<file path="src/rtl/replay_tx.sv">
// replay_tx: transmit side of the replay buffer path.
// Pops words from an upstream FIFO, tags each with a sequence number and sends
// it on a valid/ready link. Every sent word stays in a small replay window until
// the far end acknowledges it; a NAK rewinds transmission to the oldest
// unacknowledged word.
module replay_tx #(
  parameter int DW    = 8,
  parameter int WIN   = 4,
  parameter int SEQ_W = 3
) (
  input  logic             clk,
  input  logic             reset,
  input  logic             fifo_empty,
  output logic             fifo_rd,
  input  logic [DW-1:0]    fifo_data,
  output logic             tx_valid,
  input  logic             tx_ready,
  output logic [DW-1:0]    tx_data,
  output logic [SEQ_W-1:0] tx_seq,
  input  logic             ack_valid,
  input  logic [SEQ_W-1:0] ack_seq,
  input  logic             nak_valid,
  output logic             win_full,
  output logic             win_empty,
  output logic             replaying,
  output logic             ack_err
);

  localparam int AW = (WIN > 1) ? $clog2(WIN) : 1;
  localparam logic [SEQ_W-1:0] ONE     = SEQ_W'(1);
  localparam logic [SEQ_W-1:0] WIN_CNT = SEQ_W'(WIN);

  typedef enum logic { F_IDLE, F_WAIT } fetch_t;
  typedef enum logic { RUN, REPLAY } tx_state_t;

  // base = oldest unacked, send = next to send, next = next free slot
  logic [SEQ_W-1:0] base;
  logic [SEQ_W-1:0] send;
  logic [SEQ_W-1:0] next;
  logic [SEQ_W-1:0] replay_end;
  logic [DW-1:0]    mem [0:WIN-1];
  fetch_t           fstate;
  tx_state_t        tstate;
  logic             nak_pend;
  logic             ack_err_q;

  logic [SEQ_W-1:0] count;
  logic [SEQ_W-1:0] ack_off;
  logic [SEQ_W-1:0] sent_cnt;
  logic [SEQ_W-1:0] base_nx;
  logic [SEQ_W-1:0] send_hs;
  logic             handshake;
  logic             ack_ok;
  logic             nak_apply;

  // Window occupancy, link outputs and the pop decision, all derived from the pointers.
  always_comb begin
    count     = next - base;
    win_full  = (count == WIN_CNT);
    win_empty = (count == '0);
    tx_valid  = (send != next);
    tx_data   = mem[send[AW-1:0]];
    tx_seq    = send;
    replaying = (tstate == REPLAY);
    ack_err   = ack_err_q;
    fifo_rd   = !reset && (fstate == F_IDLE) && !fifo_empty && (count < WIN_CNT);
  end

  // Event decode: handshake, ACK range test (offsets from base avoid wrap issues)
  // and whether a NAK may rewind this cycle without disturbing a stalled beat.
  always_comb begin
    handshake = tx_valid && tx_ready;
    ack_off   = ack_seq - base;
    sent_cnt  = send - base;
    ack_ok    = ack_valid && (ack_off < sent_cnt);
    base_nx   = ack_ok ? (ack_seq + ONE) : base;
    send_hs   = handshake ? (send + ONE) : send;
    nak_apply = (nak_valid || nak_pend) && !(tx_valid && !tx_ready);
  end

  // Fetch FSM, replay window storage, pointer updates and the tx FSM.
  always_ff @(posedge clk) begin
    if (reset) begin
      base       <= '0;
      send       <= '0;
      next       <= '0;
      replay_end <= '0;
      fstate     <= F_IDLE;
      tstate     <= RUN;
      nak_pend   <= 1'b0;
      ack_err_q  <= 1'b0;
      for (int i = 0; i < WIN; i++) begin
        mem[i] <= '0;
      end
    end else begin
      case (fstate)
        F_IDLE: begin
          if (fifo_rd) begin
            fstate <= F_WAIT;
          end
        end
        F_WAIT: begin
          mem[next[AW-1:0]] <= fifo_data;
          next              <= next + ONE;
          fstate            <= F_IDLE;
        end
        default: fstate <= F_IDLE;
      endcase

      base      <= base_nx;
      ack_err_q <= ack_valid && !ack_ok;

      if (nak_apply) begin
        nak_pend <= 1'b0;
        send     <= base_nx;
        if (tstate == RUN) begin
          if (base_nx != send_hs) begin
            tstate     <= REPLAY;
            replay_end <= send_hs;
          end
        end else if (base_nx == replay_end) begin
          tstate <= RUN;
        end
      end else begin
        nak_pend <= nak_pend || nak_valid;
        send     <= send_hs;
        if ((tstate == REPLAY) && (send_hs == replay_end)) begin
          tstate <= RUN;
        end
      end
    end
  end

endmodule

</file>
<file path="config.mk">
export PLATFORM = ihp-sg13g2
export DESIGN_NAME = replay_tx
export DESIGN_NICKNAME = d
export VERILOG_FILES = /design/src/rtl/replay_tx.sv
export SDC_FILE = /design/constraint.sdc
export NUM_CORES = 1
export LEC_CHECK = 0
export BUFFER_PORTS_ARGS = -buffer_cell sg13g2_buf_2
export CAP_MARGIN = 20
export CORE_MARGIN = 25
export CORE_UTILIZATION = 39
export CTS_CLUSTER_DIAMETER = 150
export DETAILED_ROUTE_END_ITERATION = 8
export GPL_ROUTABILITY_DRIVEN = 0
export GPL_TIMING_DRIVEN = 0
export PLACE_DENSITY = 0.67
export SYNTH_ARGS = -nofsm -noshare
export SYNTH_HDL_FRONTEND = slang
export SYNTH_SLANG_ARGS = --single-unit
export TNS_END_PERCENT = 30
</file>
<file path="constraint.sdc">
create_clock -name clk -period 1.95 [get_ports clk]
set_clock_uncertainty 0.15 [all_clocks]
set_input_delay 0.195 -clock clk [delete_from_list [all_inputs] [get_ports clk]]
set_output_delay 0.195 -clock clk [all_outputs]
set_load 0.05 [all_outputs]
</file>
==> summary by stage <==
Logic synthesis
Among all flip-flop cells after synthesis, the most frequent one is dfrbpq_1. Sequential cells were found to cover between 40% and 50% of the synthesized design area. The top cell type by area accounts for 41.9% of the synthesized area. The synthesis-stage register bit count is between 40 and 50.

For this run, the number of Yosys warnings is 1. The synthesized netlist cell count is 333. The per-instance average area after synthesis is 16.8 um^2. After synthesis, the cell types taking the most area are dfrbpq_1 (42%), mux2_1 (7.8%), mux4_1 (5.4%). Among all cell types in the netlist, the one instantiated most often is dfrbpq_1. dfrbpq_1 takes more of the synthesized area than any other cell. The mapped netlist covers 0.00561 mm^2. The commonest cells after synthesis are dfrbpq_1 (48), nand2_1 (29), nor2b_1 (29), a21oi_1 (24), mux2_1 (24).

The number of unique standard cell types used by synthesis is 33.

Global route
Entering global routing, the biggest net connects 9 pins. The global-route wire length before repair is 18.2 mm. The residual overflow from global routing is 0. The number of antenna violations at the first check in global routing is 0. The total routing resource utilization after global routing is 5.59%. The via count of the first global-routing pass came to ~2,800.

STA
At the pin with the least slew margin, the transition time is 0.419 ns. Setup repair after global routing could not meet its margin everywhere. The setup TNS after final layout is -0.0566 ns. The number of max-slew violations in the final report is 0. The max-fanout violation count is 0.

The worst slew slack as a fraction of its limit is 83.3%. Subtracting the final worst setup slack from the clock period gives 1.98 ns. Derived from the worst setup path, the maximum achievable clock frequency is 506 MHz. The hold violation count in the final report was 0. Setup slack on the critical path of the routed design comes to -0.0258 ns. The minimum hold slack is approximately 0.024 ns. The post-route clock period utilization is 101%. Setup violations remaining at the end of the flow were counted as 3.

Setup path
The worst endpoint required time is 1.92 ns. The critical path class is flip-flop to flip-flop. STA classifies the critical path endpoint as a flip-flop.

For this design, the slowest cell found on the critical path is dfrbpq_2. The destination of the worst register-to-register timing path is replay_end[2]$_SDFFE_PP0P_. The maximum single-stage delay on the critical path is 0.21 ns. The arrival time of data at the critical path endpoint is between 1.5 and 2 ns.

For the worst flop-to-flop path, the logic depth is 14. The worst setup path is launched from a flip-flop. The critical path goes through buf_8 > buf_16 > buf_1 > nor3_2 > buf_1 > nor4_2 > nor4_1 > nor4_2 > nand2_2 > xor2_1 > buf_2 > buf_1 > o21ai_1 > nand3_1.

The cell seen most often among critical-path stages is buf_1. The source of the worst register-to-register timing path is base[1]$_SDFF_PP0_. The worst register-to-register path has a setup slack of -0.03 ns. The critical-path maximum fanout is 6.

Hold path
Along the worst hold path, the cell count comes to 2. For hold timing, the worst endpoint is mem[1][1]$_SDFFCE_PN0P_. The startpoint of the tightest hold check path is fifo_data[1]. The type of the worst min-delay path is input port to flip-flop.

Floorplan
The top-level I/O count is 34. The count of inserted tapcells is 0. The initial utilization of the core area, before any placement, comes to 40.2%. The floorplan die width is 170 um.

The area of the placeable core is approximately 0.014 mm^2. The overall die area is 0.0289 mm^2. The placement row count is 31. The die is 170 um tall.

Run
The max-capacitance violation count is 0.

Pwr
The highest ir drop seen on vdd is 0.00790 V. Summed over all cells, the static leakage comes to 456 nW. Overall power consumption after layout is estimated at between 4 and 5 mW. The total power per unit cell area is slightly below 600 mW/mm^2.

Clock network
For the worst-skew pair, the clock arrives at the later sink with an insertion delay of 0.24 ns. The TritonCTS clock tree is built. The buffer levels on the longest clock path is 2. The clock transition at the registers of the reported paths is 0.05 ns. The CTS buffer count is 9. The depth of the CTS H-tree is 3. Clock tree synthesis found a total of 48 sinks. The tree is rooted in a buf_4.

Route
Wires add up to between 10 and 15 mm. The first detailed-routing pass took 6 iterations. The number of vias in the routed layout is around 2,800. The wire length on Metal3 is 5.06 mm.

After the first detailed-routing iteration, the DRC count stood at between 150 and 200. In the detailed route, the total length drawn on Metal4 is 246 um. Dividing the detail-routed via count by the number of cells gives 5.66. For this block, wires on Metal2 add up to approximately 6.7 mm. The routed length per instance is 24.2 um. The residual DRC count is 0. The remaining antenna violation count is 0.

Finish
After filler insertion, the fill cell instance count of the layout stands at 801. The synthesis-to-layout area growth is 29.1%. The number of antenna diodes in the final layout is 0. After routing the design area is between 0.007 and 0.008 mm^2.

In the final layout, the share of cells above drive strength 1 is ~18%. The number of nets in the layout is between 500 and 600.

Status
The checks that failed: negative setup slack. The run finished, with violations left.

Placed design
In this run the cell area measured after placement is 0.00638 mm^2. Buffers placed on the I/O ports in this run total 32. Detailed placement finished with a half-perimeter wire length of 8.37 mm.
[power breakdown]
| group | switching, mW | total (mW) | internal [mW] |
|---|---|---|---|
| combinational | 1.15 | 2.18 | 1.02 |
| clock | 0.234 | 0.445 | 0.210 |
| sequential | 0.0793 | 1.59 | 1.51 |
[worst max path at each step]
stage / slack [ns] / cells after the start / from / to
after detailed placement: -0.49 / 13 / base[0]$_SDFF_PP0_ / replay_end[0]$_SDFFE_PP0P_
after global placement: -0.27 / 10 / ack_seq[0] / replay_end[0]$_SDFFE_PP0P_
after CTS: -0.02 / 12 / tx_seq[0]$_SDFF_PP0_ / replay_end[0]$_SDFFE_PP0P_
after global routing: -0.15 / 14 / base[0]$_SDFF_PP0_ / replay_end[2]$_SDFFE_PP0P_
final: -0.03 / 14 / base[1]$_SDFF_PP0_ / replay_end[2]$_SDFFE_PP0P_
after floorplan: -0.13 / 10 / tx_seq[0]$_SDFF_PP0_ / replay_end[0]$_SDFFE_PP0P_
[area by class of cell]
type | instances | area (um^2) | share of cell area, %
inverter | 12 | 68.9 | 0.952
timing repair buffer | 107 | 1050 | 14.5
buffer | 17 | 187 | 2.58
clock buffer | 16 | 181 | 2.51
tie | 48 | 348 | 4.81
multi-input combinational | 251 | 3050 | 42.1
sequential | 48 | 2360 | 32.6
[state kept, by name, indices dropped and copies added (netlist names)]
| signal | cells |
|---|---|
| base | 3 |
| replay_end | 3 |
| tx_seq | 3 |
| fstate | 1 |
| replaying | 1 |
| mem | 32 |
| nak_pend | 1 |
| next | 3 |
| ack_err | 1 |
[critical path, delay by kind of cell, from the launching register on]
kind	cells	cell delay (ns)
flops	1	0.21
buf+inv	6	0.51
simple gates	6	0.73
compound gates	1	0.10
xor+xnor	1	0.13
[per-layer routing]
| metal | vias to the layer above | GRT usage (%) | share of wire [%] |
|---|---|---|---|
| Metal5 | - | 0 | 0 |
| Metal1 | 1500 | - | - |
| Metal3 | 59 | 8.44 | 42 |
| Metal4 | 0 | 0 | 2.0 |
| Metal2 | 1265 | 14.6 | 56 |
[per-stage QoR]
| step | util (%) | setup WS [ns] | cells |
|---|---|---|---|
| after floorplan | - | -0.130 | 380 |
| after global routing | 51.9 | -0.147 | 499 |
| after detailed placement | 45.8 | -0.487 | 427 |
| after CTS | 50.1 | -0.0205 | 480 |
| after global placement | 45.0 | -0.274 | 412 |
| final | 51.9 | -0.0258 | 499 |
[what timing repair did]
action                     in CTS  in global routing
pin swaps                      19                 21
setup endpoints to repair       6                  6
setup buffers                  34                 21
resized for setup              20                 17
hold buffers                    6                  2
hold endpoints to repair        6                  4
[cell usage in the layout, fill, tap and decap left out, types with 3 or more instances in the layout]
cell type	n
inv_1	10
or4_1	6
nand3_1	13
xnor2_1	15
nor4_1	10
nor4_2	4
and4_1	6
nor2b_2	3
nand2_2	4
a21o_1	4
buf_2	42
a21oi_1	22
buf_1	69
nor2_1	19
dfrbpq_1	43
nand2b_1	8
dlygate4sd3_1	8
nand4_1	4
o21ai_1	11
dfrbpq_2	5
a221oi_1	6
buf_8	4
mux4_1	8
nor2b_1	26
and2_1	5
nand2_1	27
buf_4	15
tiehi	48
xor2_1	10
mux2_1	24
[cells by family after synthesis]
group | synth area share [%]
AND/OR/NAND/NOR | 24.4
flip-flops | 41.9
AO/OA/AOI/OAI | 8.51
buffers and inverters | 5.37
multiplexers | 13.2
XOR/XNOR | 6.47
other | 0.129
No activity file was read; power rests on OpenSTA's default activity.
